This run uses the ASAP7 PDK with modified .lib files. The gates' delay, capacitance and power values were changed, so the results differ from those of the original ASAP7. The other PDK files (.lef, .gds, wire RC) are unchanged.

$ cat src/rtl/axi_lite_master_if.sv
// Command/response port plus the five AXI4-Lite channels of the single-outstanding master.
// Signal prefixes are written from the master's point of view.
interface axi_lite_master_if #(
  parameter int ADDR_WIDTH = 32
);
  logic                  i_cmd_valid;
  logic                  o_cmd_ready;
  logic                  i_cmd_wr;
  logic [ADDR_WIDTH-1:0] i_cmd_addr;
  logic [31:0]           i_cmd_wdata;
  logic [3:0]            i_cmd_wstrb;
  logic                  o_rsp_valid;
  logic                  i_rsp_ready;
  logic                  o_rsp_wr;
  logic [1:0]            o_rsp_resp;
  logic [31:0]           o_rsp_data;
  logic                  o_awvalid;
  logic [ADDR_WIDTH-1:0] o_awaddr;
  logic                  i_awready;
  logic                  o_wvalid;
  logic                  i_wready;
  logic [31:0]           o_wdata;
  logic [3:0]            o_wstrb;
  logic                  i_bvalid;
  logic                  o_bready;
  logic [1:0]            i_bresp;
  logic                  o_arvalid;
  logic                  i_arready;
  logic [ADDR_WIDTH-1:0] o_araddr;
  logic                  i_rvalid;
  logic                  o_rready;
  logic [1:0]            i_rresp;
  logic [31:0]           i_rdata;

  modport master (
    input  i_cmd_valid, i_cmd_wr, i_cmd_addr, i_cmd_wdata, i_cmd_wstrb, i_rsp_ready,
    input  i_awready, i_wready, i_bvalid, i_bresp, i_arready, i_rvalid, i_rresp, i_rdata,
    output o_cmd_ready, o_rsp_valid, o_rsp_wr, o_rsp_resp, o_rsp_data,
    output o_awvalid, o_awaddr, o_wvalid, o_wdata, o_wstrb, o_bready,
    output o_arvalid, o_araddr, o_rready
  );

  modport slave (
    output i_cmd_valid, i_cmd_wr, i_cmd_addr, i_cmd_wdata, i_cmd_wstrb, i_rsp_ready,
    output i_awready, i_wready, i_bvalid, i_bresp, i_arready, i_rvalid, i_rresp, i_rdata,
    input  o_cmd_ready, o_rsp_valid, o_rsp_wr, o_rsp_resp, o_rsp_data,
    input  o_awvalid, o_awaddr, o_wvalid, o_wdata, o_wstrb, o_bready,
    input  o_arvalid, o_araddr, o_rready
  );
endinterface

$ cat src/rtl/axi_lite_master.sv
// Single-outstanding AXI4-Lite master: one command in, one AXI transaction out, one response back.
// Every output is a register; the combinational process computes the next value of each.
module axi_lite_master #(
  parameter int ADDR_WIDTH = 32
) (
  input logic              i_axi_clk,
  input logic              i_axi_rst,
  axi_lite_master_if.master bus
);

  typedef enum logic [2:0] {IDLE, WR_REQ, WR_RESP, RD_REQ, RD_DATA, RSP} state_t;

  state_t                state, state_d;
  logic                  cmd_ready_d, rsp_valid_d, rsp_wr_d;
  logic                  awvalid_d, wvalid_d, bready_d, arvalid_d, rready_d;
  logic [ADDR_WIDTH-1:0] awaddr_d, araddr_d;
  logic [31:0]           wdata_d, rsp_data_d;
  logic [3:0]            wstrb_d;
  logic [1:0]            rsp_resp_d;

  always_comb begin
    state_d     = state;
    rsp_valid_d = bus.o_rsp_valid;
    rsp_wr_d    = bus.o_rsp_wr;
    rsp_resp_d  = bus.o_rsp_resp;
    rsp_data_d  = bus.o_rsp_data;
    awvalid_d   = bus.o_awvalid;
    wvalid_d    = bus.o_wvalid;
    bready_d    = bus.o_bready;
    arvalid_d   = bus.o_arvalid;
    rready_d    = bus.o_rready;
    awaddr_d    = bus.o_awaddr;
    araddr_d    = bus.o_araddr;
    wdata_d     = bus.o_wdata;
    wstrb_d     = bus.o_wstrb;

    case (state)
      IDLE: begin
        if (bus.i_cmd_valid && bus.o_cmd_ready) begin
          if (bus.i_cmd_wr) begin
            awaddr_d  = bus.i_cmd_addr;
            wdata_d   = bus.i_cmd_wdata;
            wstrb_d   = bus.i_cmd_wstrb;
            awvalid_d = 1'b1;
            wvalid_d  = 1'b1;
            state_d   = WR_REQ;
          end else begin
            araddr_d  = bus.i_cmd_addr;
            arvalid_d = 1'b1;
            state_d   = RD_REQ;
          end
        end
      end
      WR_REQ: begin
        // AW and W retire independently; the B phase starts once neither is still pending.
        if (bus.o_awvalid && bus.i_awready) awvalid_d = 1'b0;
        if (bus.o_wvalid && bus.i_wready)   wvalid_d  = 1'b0;
        if (!awvalid_d && !wvalid_d) begin
          bready_d = 1'b1;
          state_d  = WR_RESP;
        end
      end
      WR_RESP: begin
        if (bus.i_bvalid && bus.o_bready) begin
          rsp_resp_d  = bus.i_bresp;
          rsp_wr_d    = 1'b1;
          rsp_data_d  = 32'h0;
          bready_d    = 1'b0;
          rsp_valid_d = 1'b1;
          state_d     = RSP;
        end
      end
      RD_REQ: begin
        if (bus.o_arvalid && bus.i_arready) begin
          arvalid_d = 1'b0;
          rready_d  = 1'b1;
          state_d   = RD_DATA;
        end
      end
      RD_DATA: begin
        if (bus.i_rvalid && bus.o_rready) begin
          rsp_resp_d  = bus.i_rresp;
          rsp_data_d  = bus.i_rdata;
          rsp_wr_d    = 1'b0;
          rready_d    = 1'b0;
          rsp_valid_d = 1'b1;
          state_d     = RSP;
        end
      end
      RSP: begin
        if (bus.i_rsp_ready) begin
          rsp_valid_d = 1'b0;
          state_d     = IDLE;
        end
      end
      default: state_d = IDLE;
    endcase

    cmd_ready_d = (state_d == IDLE);
  end

  always_ff @(posedge i_axi_clk) begin
    if (i_axi_rst) begin
      state           <= IDLE;
      bus.o_cmd_ready <= 1'b1;
      bus.o_rsp_valid <= 1'b0;
      bus.o_rsp_wr    <= 1'b0;
      bus.o_rsp_resp  <= 2'b00;
      bus.o_rsp_data  <= 32'h0;
      bus.o_awvalid   <= 1'b0;
      bus.o_wvalid    <= 1'b0;
      bus.o_bready    <= 1'b0;
      bus.o_arvalid   <= 1'b0;
      bus.o_rready    <= 1'b0;
      bus.o_awaddr    <= '0;
      bus.o_araddr    <= '0;
      bus.o_wdata     <= 32'h0;
      bus.o_wstrb     <= 4'h0;
    end else begin
      state           <= state_d;
      bus.o_cmd_ready <= cmd_ready_d;
      bus.o_rsp_valid <= rsp_valid_d;
      bus.o_rsp_wr    <= rsp_wr_d;
      bus.o_rsp_resp  <= rsp_resp_d;
      bus.o_rsp_data  <= rsp_data_d;
      bus.o_awvalid   <= awvalid_d;
      bus.o_wvalid    <= wvalid_d;
      bus.o_bready    <= bready_d;
      bus.o_arvalid   <= arvalid_d;
      bus.o_rready    <= rready_d;
      bus.o_awaddr    <= awaddr_d;
      bus.o_araddr    <= araddr_d;
      bus.o_wdata     <= wdata_d;
      bus.o_wstrb     <= wstrb_d;
    end
  end

endmodule

$ cat src/flat_wrapper.sv
// flat-port wrapper written by rule: the top's interface ports become plain ports
module axi_lite_master_flat 
#(
  parameter int ADDR_WIDTH = 32
)
  (i_axi_clk, i_axi_rst, bus_i_cmd_valid, bus_i_cmd_wr, bus_i_cmd_addr, bus_i_cmd_wdata, bus_i_cmd_wstrb, bus_i_rsp_ready, bus_i_awready, bus_i_wready, bus_i_bvalid, bus_i_bresp, bus_i_arready, bus_i_rvalid, bus_i_rresp, bus_i_rdata, bus_o_cmd_ready, bus_o_rsp_valid, bus_o_rsp_wr, bus_o_rsp_resp, bus_o_rsp_data, bus_o_awvalid, bus_o_awaddr, bus_o_wvalid, bus_o_wdata, bus_o_wstrb, bus_o_bready, bus_o_arvalid, bus_o_araddr, bus_o_rready);
  axi_lite_master_if #(.ADDR_WIDTH(ADDR_WIDTH)) bus_i ();
  input logic i_axi_clk;
  input logic i_axi_rst;
  input wire logic [$bits(bus_i.i_cmd_valid)-1:0] bus_i_cmd_valid;
  input wire logic [$bits(bus_i.i_cmd_wr)-1:0] bus_i_cmd_wr;
  input wire logic [$bits(bus_i.i_cmd_addr)-1:0] bus_i_cmd_addr;
  input wire logic [$bits(bus_i.i_cmd_wdata)-1:0] bus_i_cmd_wdata;
  input wire logic [$bits(bus_i.i_cmd_wstrb)-1:0] bus_i_cmd_wstrb;
  input wire logic [$bits(bus_i.i_rsp_ready)-1:0] bus_i_rsp_ready;
  input wire logic [$bits(bus_i.i_awready)-1:0] bus_i_awready;
  input wire logic [$bits(bus_i.i_wready)-1:0] bus_i_wready;
  input wire logic [$bits(bus_i.i_bvalid)-1:0] bus_i_bvalid;
  input wire logic [$bits(bus_i.i_bresp)-1:0] bus_i_bresp;
  input wire logic [$bits(bus_i.i_arready)-1:0] bus_i_arready;
  input wire logic [$bits(bus_i.i_rvalid)-1:0] bus_i_rvalid;
  input wire logic [$bits(bus_i.i_rresp)-1:0] bus_i_rresp;
  input wire logic [$bits(bus_i.i_rdata)-1:0] bus_i_rdata;
  output wire logic [$bits(bus_i.o_cmd_ready)-1:0] bus_o_cmd_ready;
  output wire logic [$bits(bus_i.o_rsp_valid)-1:0] bus_o_rsp_valid;
  output wire logic [$bits(bus_i.o_rsp_wr)-1:0] bus_o_rsp_wr;
  output wire logic [$bits(bus_i.o_rsp_resp)-1:0] bus_o_rsp_resp;
  output wire logic [$bits(bus_i.o_rsp_data)-1:0] bus_o_rsp_data;
  output wire logic [$bits(bus_i.o_awvalid)-1:0] bus_o_awvalid;
  output wire logic [$bits(bus_i.o_awaddr)-1:0] bus_o_awaddr;
  output wire logic [$bits(bus_i.o_wvalid)-1:0] bus_o_wvalid;
  output wire logic [$bits(bus_i.o_wdata)-1:0] bus_o_wdata;
  output wire logic [$bits(bus_i.o_wstrb)-1:0] bus_o_wstrb;
  output wire logic [$bits(bus_i.o_bready)-1:0] bus_o_bready;
  output wire logic [$bits(bus_i.o_arvalid)-1:0] bus_o_arvalid;
  output wire logic [$bits(bus_i.o_araddr)-1:0] bus_o_araddr;
  output wire logic [$bits(bus_i.o_rready)-1:0] bus_o_rready;
  assign bus_i.i_cmd_valid = bus_i_cmd_valid;
  assign bus_i.i_cmd_wr = bus_i_cmd_wr;
  assign bus_i.i_cmd_addr = bus_i_cmd_addr;
  assign bus_i.i_cmd_wdata = bus_i_cmd_wdata;
  assign bus_i.i_cmd_wstrb = bus_i_cmd_wstrb;
  assign bus_i.i_rsp_ready = bus_i_rsp_ready;
  assign bus_i.i_awready = bus_i_awready;
  assign bus_i.i_wready = bus_i_wready;
  assign bus_i.i_bvalid = bus_i_bvalid;
  assign bus_i.i_bresp = bus_i_bresp;
  assign bus_i.i_arready = bus_i_arready;
  assign bus_i.i_rvalid = bus_i_rvalid;
  assign bus_i.i_rresp = bus_i_rresp;
  assign bus_i.i_rdata = bus_i_rdata;
  assign bus_o_cmd_ready = bus_i.o_cmd_ready;
  assign bus_o_rsp_valid = bus_i.o_rsp_valid;
  assign bus_o_rsp_wr = bus_i.o_rsp_wr;
  assign bus_o_rsp_resp = bus_i.o_rsp_resp;
  assign bus_o_rsp_data = bus_i.o_rsp_data;
  assign bus_o_awvalid = bus_i.o_awvalid;
  assign bus_o_awaddr = bus_i.o_awaddr;
  assign bus_o_wvalid = bus_i.o_wvalid;
  assign bus_o_wdata = bus_i.o_wdata;
  assign bus_o_wstrb = bus_i.o_wstrb;
  assign bus_o_bready = bus_i.o_bready;
  assign bus_o_arvalid = bus_i.o_arvalid;
  assign bus_o_araddr = bus_i.o_araddr;
  assign bus_o_rready = bus_i.o_rready;
  axi_lite_master #(.ADDR_WIDTH(ADDR_WIDTH)) u_core (.i_axi_clk(i_axi_clk), .i_axi_rst(i_axi_rst), .bus(bus_i));
endmodule
$ cat config.mk
export PLATFORM = asap7
export DESIGN_NAME = axi_lite_master_flat
export DESIGN_NICKNAME = d
export VERILOG_FILES = /design/src/rtl/axi_lite_master_if.sv /design/src/rtl/axi_lite_master.sv /design/src/flat_wrapper.sv
export SDC_FILE = /design/constraint.sdc
export NUM_CORES = 1
export LEC_CHECK = 0
export BUFFER_PORTS_ARGS = -buffer_cell BUFx3_ASAP7_75t_R
export CORE_MARGIN = 1
export CORE_UTILIZATION = 24
export CORNER = TC
export CTS_CLUSTER_DIAMETER = 5
export DETAILED_ROUTE_END_ITERATION = 16
export PLACE_DENSITY = 0.53
export SLEW_MARGIN = 30
export SYNTH_ARGS = -nofsm -noshare
export SYNTH_HDL_FRONTEND = slang
export SYNTH_SLANG_ARGS = --single-unit
export TC_NLDM_LIB_FILES = /design/modified/asap7sc7p5t_AO_RVT_TT_nldm_211120.lib /design/modified/asap7sc7p5t_INVBUF_RVT_TT_nldm_220122.lib /design/modified/asap7sc7p5t_OA_RVT_TT_nldm_211120.lib /design/modified/asap7sc7p5t_SIMPLE_RVT_TT_nldm_211120.lib /design/modified/asap7sc7p5t_SEQ_RVT_TT_nldm_220123.lib
$ cat constraint.sdc
# times in ps, capacitances in fF
create_clock -name i_axi_clk -period 965 [get_ports i_axi_clk]
set_input_delay 48.25 -clock i_axi_clk [delete_from_list [all_inputs] [get_ports i_axi_clk]]
set_output_delay 48.25 -clock i_axi_clk [all_outputs]
set_load 2 [all_outputs]
$ cat asap7_excerpts/config.mk
# Some lines of asap7/config.mk
# The design's config.mk overrides what is set with ?=.
export DONT_USE_CELLS          = *x1p*_ASAP7* *xp*_ASAP7*
export DONT_USE_CELLS          += SDF* ICG*
export IO_PLACER_H             ?= M4
export IO_PLACER_V             ?= M5
export PLACE_DENSITY ?= 0.60
export MIN_ROUTING_LAYER       ?= M2
export MIN_CLK_ROUTING_LAYER   ?= M4
export MAX_ROUTING_LAYER       ?= M7
$ cat asap7_excerpts/tech.lef
# Some lines of asap7/lef/asap7_tech_1x_201209.lef
LAYER M2
  TYPE ROUTING ;
  DIRECTION HORIZONTAL ;
  WIDTH 0.018 ;
  PITCH 0.045 0.036 ;
END M2
LAYER M3
  TYPE ROUTING ;
  DIRECTION VERTICAL ;
  PITCH 0.036 ;
  WIDTH 0.018 ;
END M3
LAYER M4
  TYPE ROUTING ;
  DIRECTION HORIZONTAL ;
  PITCH 0.048 ;
  WIDTH 0.024 ;
END M4
LAYER M5
  TYPE ROUTING ;
  DIRECTION VERTICAL ;
  PITCH 0.048 ;
  WIDTH 0.024 ;
END M5
LAYER M6
  TYPE ROUTING ;
  DIRECTION HORIZONTAL ;
  PITCH 0.064 ;
  WIDTH 0.032 ;
END M6
LAYER M7
  TYPE ROUTING ;
  DIRECTION VERTICAL ;
  PITCH 0.064 ;
  WIDTH 0.032 ;
  TYPE ROUTING ;
  DIRECTION VERTICAL ;
END M7
# Some lines of asap7/lef/asap7sc7p5t_28_R_1x_220121a.lef
SITE asap7sc7p5t
  CLASS CORE ;
  SIZE 0.054 BY 0.270 ;
END asap7sc7p5t
$ cat asap7_excerpts/setRC.tcl
# Some lines of asap7/setRC.tcl
# Resistance in kohm and capacitance in fF, per um of wire. Final timing uses extracted values instead.
set_layer_rc -layer M2 -resistance 4.62311E-02 -capacitance 1.84542E-01
set_layer_rc -layer M3 -resistance 3.63251E-02 -capacitance 1.53955E-01
set_layer_rc -layer M4 -resistance 2.03083E-02 -capacitance 1.89434E-01
set_layer_rc -layer M5 -resistance 1.93005E-02 -capacitance 1.71593E-01
set_layer_rc -layer M6 -resistance 1.18619E-02 -capacitance 1.76146E-01
set_layer_rc -layer M7 -resistance 1.25311E-02 -capacitance 1.47030E-01
set_wire_rc -signal -resistance 3.23151E-02 -capacitance 1.73323E-01
set_wire_rc -clock -resistance 5.13971E-02 -capacitance 1.44549E-01
$ cat asap7_excerpts/modified/cells.lib
/* modified .lib (not the original values) */
/* An excerpt, not the whole library; the values are the modified ones that the flow read. It holds,
   for a selection of cell families, the type with the most total area after synthesis of run 1. It
   also covers part of the worst setup path after synthesis of run 1. Some of that path's arcs have
   their delay table, with only the index points near the path's slews and loads. Of an arc's
   conditions, only those that set its delay on the path are kept. Further tables are examples, with
   their first few index points only. Units and nominal conditions, the same in each file, are given
   once. Other cells, attributes and tables are omitted. */
/* /design/modified/asap7sc7p5t_AO_RVT_TT_nldm_211120.lib (modified) */
library (asap7sc7p5t_AO_RVT_TT_nldm_211120) {
  delay_model : table_lookup;
  capacitive_load_unit (1,ff);
  leakage_power_unit : "1pW";
  time_unit : "1ps";
  voltage_unit : "1V";
  nom_voltage : 0.7;
  lu_table_template (delay_template_7x7_x1) {
    variable_1 : input_net_transition;
    variable_2 : total_output_net_capacitance;
  }
  power_lut_template (power_template_7x7_x1) {
    variable_1 : input_transition_time;
    variable_2 : total_output_net_capacitance;
  }
  cell (AO21x1_ASAP7_75t_R) {
    area : 0.08748;
    leakage_power () {
      value : 78.8665;
    }
    pin (Y) {
      direction : output;
      function : "(A1 * A2) + (B)";
      max_capacitance : 46.08;
      timing () {
        related_pin : "A2";
        timing_sense : positive_unate;
        timing_type : combinational;
        cell_rise (delay_template_7x7_x1) {
          index_1 ("10, 20, 40");
          index_2 ("0.72, 1.44, 2.88");
          values ( \
            "19.7955, 23.3537, 29.8408", \
            "22.9209, 26.4662, 32.9813", \
            "27.2528, 30.8916, 37.5734" \
          );
        }
      }
      internal_power () {
        related_pin : "B";
        when : "(!A1 * !A2)";
        rise_power (power_template_7x7_x1) {
          index_1 ("5, 10, 20");
          index_2 ("0.72, 1.44");
          values ( \
            "0.0798469, 0.0830495", \
            "0.0765605, 0.0795822", \
            "0.0733404, 0.0758872" \
          );
        }
      }
    }
    pin (A1) {
      direction : input;
      capacitance : 0.711712;
      rise_capacitance : 0.711712;
      fall_capacitance : 0.700773;
    }
    pin (A2) {
      direction : input;
      capacitance : 0.729626;
      rise_capacitance : 0.729626;
      fall_capacitance : 0.729101;
    }
    pin (B) {
      direction : input;
      capacitance : 0.730543;
      rise_capacitance : 0.722573;
      fall_capacitance : 0.730543;
    }
  }
}
/* /design/modified/asap7sc7p5t_INVBUF_RVT_TT_nldm_220122.lib (modified) */
library (asap7sc7p5t_INVBUF_RVT_TT_nldm_211120) {
  lu_table_template (delay_template_7x7_x1) {
    variable_1 : input_net_transition;
    variable_2 : total_output_net_capacitance;
  }
  cell (BUFx2_ASAP7_75t_R) {
    area : 0.0729;
    leakage_power () {
      value : 85.9484;
    }
    pin (Y) {
      direction : output;
      function : "A";
      max_capacitance : 92.16;
      timing () {
        related_pin : "A";
        timing_sense : positive_unate;
        timing_type : combinational;
        cell_rise (delay_template_7x7_x1) {
          index_1 ("20, 40, 80, 160");
          index_2 ("1.44, 2.88, 5.76, 11.52, 23.04");
          values ( \
            "23.3181, 26.7908, 33.1119, 45.1919, 69.2127", \
            "29.0106, 32.592, 38.979, 51.1107, 75.07", \
            "36.7243, 40.4124, 46.8458, 59.0427, 83.0585", \
            "46.8825, 50.8933, 57.432, 69.6578, 93.6992" \
          );
        }
      }
    }
    pin (A) {
      direction : input;
      capacitance : 0.507565;
      rise_capacitance : 0.507565;
      fall_capacitance : 0.507518;
    }
  }
  cell (BUFx6f_ASAP7_75t_R) {
    area : 0.1458;
    pin (Y) {
      direction : output;
      function : "A";
      max_capacitance : 184.32;
      timing () {
        related_pin : "A";
        timing_sense : positive_unate;
        timing_type : combinational;
        cell_rise (delay_template_7x7_x1) {
          index_1 ("10, 20, 40, 80");
          index_2 ("5.76, 11.52");
          values ( \
            "19.7782, 24.2497", \
            "23.2388, 27.6918", \
            "28.5502, 33.0521", \
            "35.8093, 40.3895" \
          );
        }
      }
    }
    pin (A) {
      direction : input;
      capacitance : 1.14273;
      rise_capacitance : 1.14161;
      fall_capacitance : 1.14273;
    }
  }
  cell (INVx1_ASAP7_75t_R) {
    area : 0.04374;
    leakage_power () {
      value : 27.6258;
    }
    pin (Y) {
      direction : output;
      function : "!A";
      max_capacitance : 46.08;
      timing () {
        related_pin : "A";
        timing_sense : negative_unate;
        timing_type : combinational;
        cell_rise (delay_template_7x7_x1) {
          index_1 ("5, 10, 20");
          index_2 ("0.72, 1.44");
          values ( \
            "9.53187, 13.5809", \
            "12.0051, 16.0299", \
            "15.9986, 21.0707" \
          );
        }
      }
    }
    pin (A) {
      direction : input;
      capacitance : 0.793508;
      rise_capacitance : 0.793508;
      fall_capacitance : 0.793148;
    }
  }
}
/* /design/modified/asap7sc7p5t_OA_RVT_TT_nldm_211120.lib (modified) */
library (asap7sc7p5t_OA_RVT_TT_nldm_211120) {
  lu_table_template (delay_template_7x7_x1) {
    variable_1 : input_net_transition;
    variable_2 : total_output_net_capacitance;
  }
  power_lut_template (power_template_7x7_x1) {
    variable_1 : input_transition_time;
    variable_2 : total_output_net_capacitance;
  }
  cell (OA211x2_ASAP7_75t_R) {
    area : 0.11664;
    leakage_power () {
      value : 82.3919;
    }
    pin (Y) {
      direction : output;
      function : "(A1 * B * C) + (A2 * B * C)";
      max_capacitance : 92.16;
      timing () {
        related_pin : "B";
        timing_sense : positive_unate;
        timing_type : combinational;
        when : "(A1 * !A2 * C)";
        cell_rise (delay_template_7x7_x1) {
          index_1 ("10, 20");
          index_2 ("1.44, 2.88");
          values ( \
            "28.7228, 32.9476", \
            "31.1624, 35.3852" \
          );
        }
      }
      internal_power () {
        related_pin : "C";
        when : "(!A1 * A2 * B)";
        rise_power (power_template_7x7_x1) {
          index_1 ("5, 10");
          index_2 ("1.44, 2.88, 5.76");
          values ( \
            "0.173328, 0.179022, 0.186296", \
            "0.171513, 0.177335, 0.185108" \
          );
        }
      }
    }
    pin (A1) {
      direction : input;
      capacitance : 0.546663;
      rise_capacitance : 0.541098;
      fall_capacitance : 0.546663;
    }
    pin (A2) {
      direction : input;
      capacitance : 0.578937;
      rise_capacitance : 0.578649;
      fall_capacitance : 0.578937;
    }
    pin (B) {
      direction : input;
      capacitance : 0.441069;
      rise_capacitance : 0.441069;
      fall_capacitance : 0.434055;
    }
    pin (C) {
      direction : input;
      capacitance : 0.452988;
      rise_capacitance : 0.452988;
      fall_capacitance : 0.443359;
    }
  }
}
/* /design/modified/asap7sc7p5t_SIMPLE_RVT_TT_nldm_211120.lib (modified) */
library (asap7sc7p5t_SIMPLE_RVT_TT_nldm_211120) {
  lu_table_template (delay_template_7x7_x1) {
    variable_1 : input_net_transition;
    variable_2 : total_output_net_capacitance;
  }
  cell (AND2x2_ASAP7_75t_R) {
    area : 0.08748;
    leakage_power () {
      value : 101.854;
    }
    pin (Y) {
      direction : output;
      function : "(A * B)";
      max_capacitance : 92.16;
    }
    pin (A) {
      direction : input;
      capacitance : 0.497826;
      rise_capacitance : 0.497826;
      fall_capacitance : 0.484206;
    }
    pin (B) {
      direction : input;
      capacitance : 0.542112;
      rise_capacitance : 0.541806;
      fall_capacitance : 0.542112;
    }
  }
  cell (AND5x2_ASAP7_75t_R) {
    area : 0.2916;
    pin (Y) {
      direction : output;
      function : "(A * B * C * D * E)";
      max_capacitance : 368.64;
      timing () {
        related_pin : "D";
        timing_sense : positive_unate;
        timing_type : combinational;
        cell_rise (delay_template_7x7_x1) {
          index_1 ("10, 20, 40");
          index_2 ("5.76, 11.52, 23.04");
          values ( \
            "89.5737, 112.806, 154.86", \
            "93.4801, 116.7, 158.772", \
            "99.7756, 123.008, 165.067" \
          );
        }
      }
    }
    pin (A) {
      direction : input;
      capacitance : 1.02734;
      rise_capacitance : 1.02131;
      fall_capacitance : 1.02734;
    }
    pin (B) {
      direction : input;
      capacitance : 0.97744;
      rise_capacitance : 0.97744;
      fall_capacitance : 0.942276;
    }
    pin (C) {
      direction : input;
      capacitance : 1.00715;
      rise_capacitance : 1.00715;
      fall_capacitance : 0.971311;
    }
    pin (D) {
      direction : input;
      capacitance : 0.976047;
      rise_capacitance : 0.976047;
      fall_capacitance : 0.93388;
    }
    pin (E) {
      direction : input;
      capacitance : 0.962982;
      rise_capacitance : 0.962982;
      fall_capacitance : 0.922466;
    }
  }
  cell (NAND2x1_ASAP7_75t_R) {
    area : 0.08748;
    leakage_power () {
      value : 47.4425;
    }
    pin (Y) {
      direction : output;
      function : "(!A) + (!B)";
      max_capacitance : 46.08;
      timing () {
        related_pin : "A";
        timing_sense : negative_unate;
        timing_type : combinational;
        cell_rise (delay_template_7x7_x1) {
          index_1 ("5, 10, 20");
          index_2 ("0.72, 1.44, 2.88");
          values ( \
            "11.7261, 15.0757, 21.6088", \
            "13.6645, 17.124, 23.6353", \
            "17.7983, 21.1926, 27.7846" \
          );
        }
      }
    }
    pin (A) {
      direction : input;
      capacitance : 1.39616;
      rise_capacitance : 1.39616;
      fall_capacitance : 1.3451;
    }
    pin (B) {
      direction : input;
      capacitance : 1.39637;
      rise_capacitance : 1.39427;
      fall_capacitance : 1.39637;
    }
  }
  cell (NOR3x2_ASAP7_75t_R) {
    area : 0.2916;
    leakage_power () {
      value : 93.686;
    }
    pin (Y) {
      direction : output;
      function : "(!A * !B * !C)";
      max_capacitance : 92.16;
      timing () {
        related_pin : "A";
        timing_sense : negative_unate;
        timing_type : combinational;
        cell_rise (delay_template_7x7_x1) {
          index_1 ("5, 10, 20");
          index_2 ("1.44, 2.88");
          values ( \
            "15.8755, 20.9749", \
            "18.1421, 23.2147", \
            "22.4314, 28.2603" \
          );
        }
      }
    }
    pin (A) {
      direction : input;
      capacitance : 2.76936;
      rise_capacitance : 2.76936;
      fall_capacitance : 2.76121;
    }
    pin (B) {
      direction : input;
      capacitance : 2.70831;
      rise_capacitance : 2.60231;
      fall_capacitance : 2.70831;
    }
    pin (C) {
      direction : input;
      capacitance : 2.49837;
      rise_capacitance : 2.38076;
      fall_capacitance : 2.49837;
    }
  }
  cell (OR4x1_ASAP7_75t_R) {
    area : 0.10206;
    leakage_power () {
      value : 72.8381;
    }
    pin (Y) {
      direction : output;
      function : "(A) + (B) + (C) + (D)";
      max_capacitance : 46.08;
      timing () {
        related_pin : "A";
        timing_sense : positive_unate;
        timing_type : combinational;
        cell_rise (delay_template_7x7_x1) {
          index_1 ("5, 10");
          index_2 ("0.72, 1.44, 2.88");
          values ( \
            "21.4594, 26.3339, 35.5925", \
            "24.1543, 29.0057, 38.2729" \
          );
        }
      }
    }
    pin (A) {
      direction : input;
      capacitance : 0.625984;
      rise_capacitance : 0.625984;
      fall_capacitance : 0.622123;
    }
    pin (B) {
      direction : input;
      capacitance : 0.579448;
      rise_capacitance : 0.568128;
      fall_capacitance : 0.579448;
    }
    pin (C) {
      direction : input;
      capacitance : 0.575166;
      rise_capacitance : 0.56388;
      fall_capacitance : 0.575166;
    }
    pin (D) {
      direction : input;
      capacitance : 0.595594;
      rise_capacitance : 0.582532;
      fall_capacitance : 0.595594;
    }
  }
}
/* /design/modified/asap7sc7p5t_SEQ_RVT_TT_nldm_220123.lib (modified) */
library (asap7sc7p5t_SEQ_RVT_TT_nldm_220123) {
  lu_table_template (delay_template_7x7) {
    variable_1 : input_net_transition;
    variable_2 : total_output_net_capacitance;
  }
  power_lut_template (passive_power_template_7x1) {
    variable_1 : input_transition_time;
  }
  cell (DFFHQNx1_ASAP7_75t_R) {
    area : 0.2916;
    leakage_power () {
      value : 112.571;
    }
    pin (QN) {
      direction : output;
      function : "IQN";
      max_capacitance : 46.08;
      timing () {
        related_pin : "CLK";
        timing_sense : non_unate;
        timing_type : rising_edge;
        cell_rise (delay_template_7x7) {
          index_1 ("5, 10, 20");
          index_2 ("1.44, 2.88");
          values ( \
            "62.1102, 71.6339", \
            "64.1876, 73.7134", \
            "68.0993, 77.6239" \
          );
        }
      }
    }
    pin (CLK) {
      direction : input;
      capacitance : 0.574431;
      rise_capacitance : 0.574105;
      fall_capacitance : 0.574431;
      internal_power () {
        when : "(!D * !QN)";
        fall_power (passive_power_template_7x1) {
          index_1 ("5, 10");
          values ( \
            "0.372994, 0.370763" \
          );
        }
      }
    }
    pin (D) {
      direction : input;
      capacitance : 0.676175;
      rise_capacitance : 0.676175;
      fall_capacitance : 0.672404;
    }
    ff (IQN,IQNN) {
      clocked_on : "CLK";
      next_state : "!D";
    }
  }
}
The following results are with the modified .lib, not the original.
; The excerpt's cells in the synthesized netlist of run 1
[synth_cells_by_type]
columns = cell_type, n, total_area_um2
row1 = DFFHQNx1, 145, 42.282
row2 = OA211x2, 103, 12.014
row3 = AO21x1, 107, 9.360
row4 = INVx1, 146, 6.386
row5 = BUFx2, 53, 3.864
row6 = AND2x2, 33, 2.887
row7 = NAND2x1, 8, 0.700
row8 = AND5x2, 2, 0.583
row9 = OR4x1, 3, 0.306
row10 = BUFx6f, 2, 0.292
row11 = NOR3x2, 1, 0.292
row12 = types not in the excerpt (18), 72, 8.106
row13 = all cells, 675, 87.072

; Slew, load and delay along the worst setup path after synthesis of run 1
; OpenSTA, ideal clock, no wires.
[synth_launch]
kind = flip-flop to flip-flop
launch_clk_at_ps = 0.0
[synth_arcs]
columns = cell_type, arc, edges, input_slew_ps, fanout, output_load_fF, arc_delay_ps
row1 = DFFHQNx1, CLK->QN, rise->rise, 0.0, 2, 2.12, 64.5
row2 = BUFx6f, A->Y, rise->rise, 36.7, 10, 7.75, 29.2
row3 = AND5x2, D->Y, rise->rise, 17.2, 5, 4.36, 86.7
row4 = BUFx2, A->Y, rise->rise, 51.7, 10, 5.08, 39.8
row5 = BUFx2, A->Y, rise->rise, 28.2, 10, 7.30, 38.8
row6 = AO21x1, A2->Y, rise->rise, 37.5, 1, 0.44, 25.3
row7 = OA211x2, B->Y, rise->rise, 10.6, 1, 0.68, 26.6
[synth_capture]
arrival_time_ps = 311.0
required_ps = 940.6
setup_slack_ps = 629.6

The following results are with the modified .lib, not the original.
==> results.yml, run 1 <==
logic_synthesis:
  synth_comb_area_leader: "compound AO/OA/AOI/OAI gates"
  number_of_different_library_cells_in_the_post_synthesis_netlist: 29
  synth_nets: 789
  yosysWarningCount: 1
  yosys.area_share.simple: 0.0765
  syn_inst: 675
  synth.yosys.seq_area_share: 0.486
  synth_fa_ha_area_frac: 0
  postSynthAreaPerCell_um2: 0.129
  synth_compound_gate_area_share: 0.309
  synthXorXnorAreaFrac: 0
  yosys_register_bits: 145
  syn-cell-area_um2: 87.1
timing:
  rsz0062_at_grt: "false"
  fin_worst_hold_slack_ps: 9.13
  timing.final.max_slew_violations: 0
  hold_violation_total_from_the_final_report: 0
  period_minus_slack_ps: 471
  setup_viol_count_final: 0
  timing.fmax_ghz: 2.12
  max-slew-margin-rel: 0.154
  sum_of_negative_setup_slack_ps: 0
  worst_slew_pin_slew_ps: 271
  final_worst_path_cycle_share: 0.488
  final.setup_skew_ps: 5.85
floorplanning:
  die_y_um: 21.0
  rows: 70
  chipWidth_um: 21.0
  num_io_pins: 256
  core_um2: 359
  design.die.area_um2: 443
  initial_core_util: 0.242
final_layout:
  fill_cells: 1678
  multiInputGateArea_um2: 33.6
  area_growth_syn_to_layout_pct: 43.7
  nNetsFinal: 1151
  combined_flip_flop_and_latch_cell_area_um2: 42.3
  num_antenna_cells: 0
  stdcell_count: 1189
  drive_above_1_share: 0.563
cts:
  cts.reportedPaths.clkPinSlew_ps: 18
  numClockSinks: 145
  post-cts-setup-buffer-count: 0
  ctsLongestPathBuffers: 2
  cts-buffers-inserted: 17
  cts_max_level: 4
  worstSkewPairLatency_ps: 90
  library_cell_used_as_clock_root_buffer: "BUFx4_ASAP7_75t_R"
  tritoncts: "done"
setup_path:
  r2r_start: "u_core.state[1]"
  timing.critical_path.fanout_max: 103
  path_class: "reg -> reg"
  arrival_ps: 544
  rrSetupSlack_ps: 494
  timing.critical_path.to_type: "register"
  crit_path_end: "u_core.bus.o_araddr[29]"
  critical_path.startpoint: "u_core.state[1]"
  cp_slowest_stage_delay_ps: 107
  worst-endpoint-required_ps: 1038
  timing.critical_path.from_type: "register"
  timing.rr.end: "u_core.bus.o_araddr[29]"
  critical_path.cell_chain: "AND5x2 -> BUFx6f -> NAND2x1 -> BUFx3 -> OA211x2"
  critical-path-slowest-cell: "DFFHQNx1_ASAP7_75t_R"
  ff2ff_path_depth: 5
pwr:
  vdd_drop_max_v: 0.00151
  powerDensity_nw_per_um2: 3830
  fin_total_pwr_w: 0.000479
  leakage_power_nw: 75.6
drt:
  drc: 0
  detail_route.iter0.violations: 155
  routed-wl-m4_um: 280
  routed_wire_length_per_instance_um: 2.14
  antenna_violating_nets_post_route: 0
  route.final.wire_length_um: 2550
  post_drt_via_cell_ratio: 6.38
  total_routed_wire_length_on_the_m2_layer_um: 950
  detailedRoute.firstPassIterationCount: 4
  m3RoutedLength_um: 1160
  detailroute.via_count: 7589
grt:
  grt_util_m2: 0.144
  grt_pass1_vias: 7023
  grt_use_m4: 0.0371
  grt_max_degree: 110
  grt_overflow: 0
  grt_usage: 0.0684
  grt_pass1_wl_um: 3750
  grt_busiest_layer: "M2"
  grt.m3_usage: 0.127
place:
  dpl.cell_count: 1018
  dp_hpwl_um: 1630
  gp_congestion: 0.532
  buffer_ports.inserted: 255
hold_path:
  worst_hold_path_type: "in -> reg"
status:
  outcome: "finished, final reports clean"
flow_run:
  drv_cap: 0
## kinds of logic after synthesis
group           Yosys count
buf+inv                 209
simple gates             65
flops                   145
compound gates          256
## Yosys cell counts (all sizes together)
cell | count | share of area
AND5 | 2 | 0.0067
OR4 | 3 | 0.0035
INV | 149 | 0.076
AOI211 | 1 | 0.0020
AO32 | 32 | 0.043
AND3 | 5 | 0.0050
AO211 | 1 | 0.0027
AND2 | 38 | 0.042
OR2 | 3 | 0.0030
NAND2 | 8 | 0.0080
BUF | 60 | 0.053
NOR2 | 3 | 0.0030
OA211 | 103 | 0.14
DFFHQN | 145 | 0.49
OAI21 | 3 | 0.0040
OR3 | 1 | 0.0010
NOR3 | 1 | 0.0033
AO21 | 107 | 0.11
OA21 | 3 | 0.0035
AO22 | 1 | 0.0015
OA22 | 1 | 0.0017
OR5 | 1 | 0.0013
AOI21 | 4 | 0.0054
## report_power, final
| part | internal, W | switching (W) |
|---|---|---|
| logic | 0.0000778 | 0.000107 |
| clock network | 0.0000510 | 0.0000825 |
| registers | 0.000147 | 0.0000129 |
## routing by layer
| layer | share of wire | vias to the layer above |
|---|---|---|
| M7 | 0 | - |
| M6 | 0 | 0 |
| M5 | 0.060 | 0 |
| M4 | 0.11 | 169 |
| M3 | 0.46 | 489 |
| M2 | 0.37 | 3933 |
| M1 | - | 2998 |
## state kept, by name, indices dropped and copies added (netlist names)
signal / flops
u_core.bus.o_araddr: 32
u_core.bus.o_awaddr: 32
u_core.bus.o_rsp_data: 32
u_core.bus.o_wdata: 32
u_core.bus.o_wstrb: 4
u_core.state: 3
u_core.bus.o_rsp_resp: 2
u_core.bus.o_arvalid: 1
u_core.bus.o_awvalid: 1
u_core.bus.o_bready: 1
u_core.bus.o_cmd_ready: 1
u_core.bus.o_rready: 1
u_core.bus.o_rsp_valid: 1
u_core.bus.o_rsp_wr: 1
u_core.bus.o_wvalid: 1
## worst min-delay path by stage
stage | startpoint | to | slack, ps | cells after the start
finish | bus_i_cmd_addr[26] | u_core.bus.o_araddr[26] | 9 | 3
global route | bus_i_cmd_addr[11] | u_core.bus.o_araddr[11] | 0.3 | 3
CTS | bus_i_cmd_wdata[12] | u_core.bus.o_wdata[12] | 0.05 | 3
detailed placement | u_core.bus.o_rsp_wr | u_core.bus.o_rsp_wr | 75 | 1
global placement | u_core.bus.o_rsp_wr | u_core.bus.o_rsp_wr | 75 | 1
floorplan | bus_i_cmd_addr[10] | u_core.bus.o_araddr[10] | 67 | 1
## through the flow
stage | util | setup WS, ps | instance area [um2]
floorplan | - | 630 | 87.1
global placement | 0.305 | 487 | 110
detailed placement | 0.305 | 484 | 110
CTS | 0.336 | 487 | 121
global route | 0.348 | 475 | 125
finish | 0.348 | 494 | 125
## critical path: cells and delay by family (launching register included)
kind | cells | cell delay, ps
DFF | 1 | 107
and+or+nand+nor | 2 | 156
buffers and inverters | 2 | 122
AOI/OAI and AO/OA | 1 | 45
## repair_timing
item / CTS / global route
hold endpoints to repair: 106 / 73
resized for setup: 0 / 0
endpoints found under the setup margin: 0 / 0
hold buffers: 85 / 53
## cell usage in the layout, fill, tap and decap left out
cell type	instances
AOI211x1_ASAP7_75t_R	1
INVx2_ASAP7_75t_R	5
AO22x1_ASAP7_75t_R	1
BUFx10_ASAP7_75t_R	18
AND2x2_ASAP7_75t_R	33
BUFx16f_ASAP7_75t_R	2
AND3x1_ASAP7_75t_R	5
NAND2x1_ASAP7_75t_R	8
AO32x1_ASAP7_75t_R	32
OR5x1_ASAP7_75t_R	1
BUFx2_ASAP7_75t_R	138
INVx3_ASAP7_75t_R	2
BUFx6f_ASAP7_75t_R	1
AO21x1_ASAP7_75t_R	107
OAI21x1_ASAP7_75t_R	3
INVx5_ASAP7_75t_R	1
BUFx3_ASAP7_75t_R	264
BUFx4_ASAP7_75t_R	2
NOR2x1_ASAP7_75t_R	3
NOR3x2_ASAP7_75t_R	1
AO211x2_ASAP7_75t_R	1
INVx4_ASAP7_75t_R	6
OA211x2_ASAP7_75t_R	103
INVx1_ASAP7_75t_R	144
AND5x2_ASAP7_75t_R	2
OR4x1_ASAP7_75t_R	3
OA21x2_ASAP7_75t_R	3
OR3x1_ASAP7_75t_R	1
AOI21x1_ASAP7_75t_R	4
OA22x2_ASAP7_75t_R	1
OR2x2_ASAP7_75t_R	3
AND2x4_ASAP7_75t_R	5
DFFHQNx1_ASAP7_75t_R	145
## layout make-up
cell class / count / share of cell area
sequential: 145 / 0.338
timing repair buffer: 403 / 0.270
clock inverter: 9 / 0.00571
clock buffer: 22 / 0.0323
multi-input combinational: 321 / 0.268
tap: 140 / 0.0326
inverter: 149 / 0.0531
Note: power is estimated with default switching activity, not from simulation.
==> inputs of run 2 (changes only) <==
clock period = 492 ps   (was 965 ps; I/O delays follow)
The following results are with the modified .lib, not the original.
==> run 2 against run 1 <==
Effect of this change:
- worst hold slack got worse by 2.1 ps
- cell area increased by 9.5%
- count of clock-buffer cells in the layout decreased by 1
- clock skew increased by 0.67 ps
- total power increased by 100%
- sequential power increased by 97%
- non-clock buffer count increased by 166
- critical path depth unchanged
- highest routed layer unchanged
==> results.yml, run 2 (synthesized netlist as in run 1, its figures left out) <==
status:
  outcome: "finished, final reports clean"
floorplanning:
  chipWidth_um: 21.0
  core_um2: 359
  design.die.area_um2: 443
  initial_core_util: 0.242
  num_io_pins: 256
  rows: 70
  die_y_um: 21.0
final_layout:
  area_growth_syn_to_layout_pct: 57.4
  fill_cells: 1704
  drive_above_1_share: 0.623
  combined_flip_flop_and_latch_cell_area_um2: 42.3
  nNetsFinal: 1317
  layout_common_cells: "BUFx2_ASAP7_75t_R, BUFx3_ASAP7_75t_R, DFFHQNx1_ASAP7_75t_R, INVx1_ASAP7_75t_R, AO21x1_ASAP7_75t_R"
  num_antenna_cells: 0
  final_design_area_no_fill_um2: 137
  multiInputGateArea_um2: 33.6
  most_common_cell_after_layout_fill_and_taps_aside: "BUFx2_ASAP7_75t_R"
setup_path:
  arrival_ps: 500
  path_delay_family: "simple AND/OR/NAND/NOR gates"
  path_class: "reg -> reg"
  worst-endpoint-required_ps: 566
  timing.critical_path.to_type: "register"
  critical_path.cell_chain: "AND5x2 -> BUFx6f -> AO21x1 -> OA211x2 -> BUFx2"
  critical-path-slowest-cell: "AND5x2_ASAP7_75t_R"
  timing.critical_path.fanout_max: 69
  cp_slowest_stage_delay_ps: 120
  timing.critical_path.from_type: "register"
  critPathBufInv: 2
grt:
  grt_overflow: 0
  grt_util_m2: 0.141
  grt_max_degree: 70
  grt_pass1_wl_um: 3880
  grt_pass1_vias: 7523
  grt.m3_usage: 0.137
  grt_use_m4: 0.0404
  grt_busiest_layer: "M2"
  grt_usage: 0.0704
timing:
  timing.final.max_slew_violations: 0
  worst_slew_pin_slew_ps: 195
  fin_worst_hold_slack_ps: 6.99
  setup_viol_count_final: 0
  rsz0062_at_grt: "false"
  max-slew-margin-rel: 0.390
  sum_of_negative_setup_slack_ps: 0
  hold_violation_total_from_the_final_report: 0
  timing.fmax_ghz: 2.35
  period_minus_slack_ps: 426
  final.setup_skew_ps: 6.52
  final_worst_path_cycle_share: 0.866
drt:
  detail_route.iter0.violations: 175
  routed_wire_length_per_instance_um: 1.96
  antenna_violating_nets_post_route: 0
  detailedRoute.firstPassIterationCount: 4
  route.final.wire_length_um: 2660
  detailroute.via_count: 8241
  drc: 0
  post_drt_via_cell_ratio: 6.08
place:
  buffer_ports.inserted: 255
  dp_hpwl_um: 1680
  gp_congestion: 0.544
  dpl_cell_area_um2: 110
pwr:
  leakage_power_nw: 84.4
  fin_total_pwr_w: 0.000969
  powerDensity_nw_per_um2: 7070
  vdd_drop_max_v: 0.00202
hold_path:
  worst_hold_path_type: "in -> reg"
cts:
  post-cts-setup-buffer-count: 0
  numClockSinks: 145
  tritoncts: "done"
  cts.reportedPaths.clkPinSlew_ps: 18
  cts-buffers-inserted: 17
  cts_resized: 0
  worstSkewPairLatency_ps: 91
  cts_max_level: 4
  library_cell_used_as_clock_root_buffer: "BUFx4_ASAP7_75t_R"
  ctsLongestPathBuffers: 2
flow_run:
  drv_cap: 0
-- run 2: cell count changes in the layout (fill, tap and decap cells not counted), sizes merged --
cell	change
BUF	+165
INV	+2
-- run 2: what timing repair did --
action                                  in CTS  in global routing
endpoints found under the hold margin      141                 58
endpoints found under the setup margin       0                  0
hold buffers                               212                 90
-- run 2: worst reg2reg max path, stage by stage, from the launching register on --
cell and delay [ps]:
DFFHQNx1_ASAP7_75t_R 114, AND5x2_ASAP7_75t_R 121, BUFx6f_ASAP7_75t_R 59, AO21x1_ASAP7_75t_R 70, OA211x2_ASAP7_75t_R 27, BUFx2_ASAP7_75t_R 20
-- run 2: metal layers --
metal	wire length, um	share of wire
M6	0	0
M3	1260	0.47
M2	986	0.37
M7	0	0
M5	150	0.056
M4	261	0.098
-- run 2: cell type report --
type,count,area share
Clock buffer,21,0.0297
Clock inverter,11,0.00543
Inverter,149,0.0485
Multi-Input combinational cell,321,0.245
Sequential cell,145,0.309
Tap cell,140,0.0298
Timing Repair Buffer,569,0.333
-- run 2: where the power goes --
group / internal [W] / total, W / switching [W]
logic: 0.000171 / 0.000392 / 0.000221
registers: 0.000289 / 0.000315 / 0.0000255
clock network: 0.000101 / 0.000262 / 0.000160
-- run 2: worst paths after layout --
kind,cells after the start,slack (ps),from,end
setup / recovery,5,66,u_core.state[1],u_core.bus.o_wdata[0]
hold / removal,4,7,bus_i_rdata[31],u_core.bus.o_rsp_data[31]
setup reg to reg,5,66,u_core.state[1],u_core.bus.o_wdata[0]
hold reg to reg,1,74,u_core.bus.o_rsp_wr,u_core.bus.o_rsp_wr
-- run 2: metrics by stage --
| stage | setup WS [ps] | instances | util |
|---|---|---|---|
| after floorplan | 157 | 675 | - |
| after global placement | 87.1 | 1022 | 0.307 |
| after detailed placement | 84.5 | 1022 | 0.307 |
| after CTS | 73.7 | 1266 | 0.363 |
| after global routing | 47.2 | 1356 | 0.381 |
| final | 65.7 | 1356 | 0.381 |
==> inputs of run 3 (changes only) <==
BUFFER_PORTS_ARGS = -buffer_cell BUFx2_ASAP7_75t_R   (was -buffer_cell BUFx3_ASAP7_75t_R)
CELL_PAD_IN_SITES_DETAIL_PLACEMENT = 1   (was not set)
CELL_PAD_IN_SITES_GLOBAL_PLACEMENT = 1   (was not set)
PLACE_DENSITY = 0.63   (was 0.53)
The following results are with the modified .lib, not the original.
==> run 3 against run 2 <==
Effect of this change:
- wire length rose by 9.0%
- sequential share of layout area rose by 0.98 points
- cell count fell by 0.59%
- highest routed layer unchanged
- sequential cell count did not move
- total power fell by 0.88%
- worst setup slack improved by 16 ps
- die area did not move
- worst hold slack got worse by 0.40 ps
- combinational power fell by 3%
- global-route usage rose by 0.56 points
- via count rose by 2.3%
==> results.yml, run 3 (synthesized netlist as in run 1, its figures left out) <==
flow_run:
  drv_cap: 0
timing:
  hold_violation_total_from_the_final_report: 0
  timing.final.max_slew_violations: 0
  rsz0062_at_grt: "false"
  timing.fmax_ghz: 2.44
  period_minus_slack_ps: 410
  max-slew-margin-rel: 0.603
  final_worst_path_cycle_share: 0.834
  sum_of_negative_setup_slack_ps: 0
  worst_slew_pin_slew_ps: 127
  final.setup_skew_ps: 5.64
  post-route-worst-setup-slack_ps: 81.7
  setup_viol_count_final: 0
pwr:
  power.switching_fraction: 0.427
  leakage_power_nw: 76.7
  comb_power_share: 0.397
  vdd_drop_max_v: 0.00212
  intPower_w: 0.000550
  fin_total_pwr_w: 0.000960
  seqPwrFrac: 0.328
  power_frac_clock: 0.275
  powerDensity_nw_per_um2: 7230
  power.switching_w: 0.000410
setup_path:
  timing.critical_path.fanout_max: 51
  cp_slowest_stage_delay_ps: 120
  critPathBufInv: 2
  timing.critical_path.to_type: "register"
  arrival_ps: 484
  logic_depth_of_the_worst_path_buffers_included: 5
  worst-endpoint-required_ps: 566
  path_class: "reg -> reg"
  critical-path-slowest-cell: "AND5x2_ASAP7_75t_R"
  ff2ff_path_depth: 5
  path_delay_family: "simple AND/OR/NAND/NOR gates"
  critical_path.cell_chain: "AND5x2 -> BUFx6f -> AO21x1 -> OA211x2 -> BUFx2"
  timing.critical_path.from_type: "register"
cts:
  worstSkewPairLatency_ps: 90
  cts-hold-fix-buffers: 213
  tritoncts: "done"
  cts-buffers-inserted: 17
  cts.reportedPaths.clkPinSlew_ps: 19
  numClockSinks: 145
  post-cts-setup-buffer-count: 0
  cts_resized: 0
  ctsLongestPathBuffers: 2
  cts_max_level: 4
  library_cell_used_as_clock_root_buffer: "BUFx4_ASAP7_75t_R"
grt:
  grt_max_degree: 73
  grt_busiest_layer: "M3"
  grt_util_m2: 0.152
  grt_usage: 0.0761
  grt_overflow: 0
  grt_pass1_vias: 8041
  grt_pass1_wl_um: 4180
  grt.m3_usage: 0.152
  grt_use_m4: 0.0383
final_layout:
  num_antenna_cells: 0
  stdcell_count: 1348
  fill_cells: 2313
  final_util: 0.370
  drive_above_1_share: 0.621
  most_common_cell_after_layout_fill_and_taps_aside: "BUFx2_ASAP7_75t_R"
  nNetsFinal: 1309
  area_growth_syn_to_layout_pct: 52.5
  layout_common_cells: "BUFx2_ASAP7_75t_R, DFFHQNx1_ASAP7_75t_R, INVx1_ASAP7_75t_R, AO21x1_ASAP7_75t_R, OA211x2_ASAP7_75t_R"
drt:
  detail_route.iter0.violations: 141
  post_drt_via_cell_ratio: 6.25
  antenna_violating_nets_post_route: 0
  detailroute.via_count: 8431
  detailedRoute.firstPassIterationCount: 4
  drc: 0
  route.final.wire_length_um: 2900
  routed_wire_length_per_instance_um: 2.15
floorplanning:
  chipWidth_um: 21.0
  design.die.area_um2: 443
  initial_core_util: 0.242
  rows: 70
  core_um2: 359
  num_io_pins: 256
  die_y_um: 21.0
place:
  dpl.cell_count: 1024
  dp_hpwl_um: 1760
  place_worst_setup_slack_ps: 102
  gp_congestion: 0.542
  buffer_ports.inserted: 255
hold_path:
  worst_hold_path_type: "in -> reg"
  worst_hold_path.num_cells: 4
status:
  outcome: "finished, final reports clean"
[run 3: final cells by class]
| class | count | area [um2] | area share |
|---|---|---|---|
| Tap cell | 140 | 4.08 | 0.0307 |
| Timing Repair Buffer | 561 | 41.3 | 0.311 |
| Inverter | 149 | 6.65 | 0.0501 |
| Multi-Input combinational cell | 321 | 33.6 | 0.253 |
| Clock buffer | 22 | 4.16 | 0.0313 |
| Sequential cell | 145 | 42.3 | 0.318 |
| Clock inverter | 10 | 0.714 | 0.00538 |
[run 3: final timing paths]
| check | startpoint | endpoint | slack (ps) |
|---|---|---|---|
| hold reg to reg | u_core.bus.o_rsp_wr | u_core.bus.o_rsp_wr | 75 |
| setup / recovery | u_core.state[1] | u_core.bus.o_awaddr[8] | 82 |
| setup reg to reg | u_core.state[1] | u_core.bus.o_awaddr[8] | 82 |
| hold / removal | bus_i_rdata[15] | u_core.bus.o_rsp_data[15] | 7 |
[run 3: worst reg2reg max path, stage delays in order (launching register included)]
cell                  delay (ps)
DFFHQNx1_ASAP7_75t_R         111
AND5x2_ASAP7_75t_R           121
BUFx6f_ASAP7_75t_R            55
AO21x1_ASAP7_75t_R            60
OA211x2_ASAP7_75t_R           28
BUFx2_ASAP7_75t_R             20
[run 3: stage by stage]
step                      instance area (um2)  hold WS, ps
after floorplan                          87.1         43.3
after global placement                    107         60.5
after detailed placement                  107         60.9
after CTS                                 127        -37.3
after global routing                      133        -1.45
final                                     133         6.59
[run 3: power by group through the flow]
stage | registers, W | logic, W | clock network [W]
4_1_cts | 0.000315 | 0.000373 | 0.000270
6_report | 0.000315 | 0.000381 | 0.000264
3_3_place_gp | 0.000323 | 0.000337 | 0
3_5_place_dp | 0.000323 | 0.000339 | 0
2_1_floorplan | 0.000317 | 0.000265 | 0
5_1_grt | 0.000317 | 0.000404 | 0.000280
[run 3: layer usage]
| layer | wire length [um] | part of all wire |
|---|---|---|
| M7 | 0 | 0 |
| M6 | 0 | 0 |
| M5 | 147 | 0.051 |
| M4 | 270 | 0.093 |
| M3 | 1420 | 0.49 |
| M2 | 1060 | 0.37 |
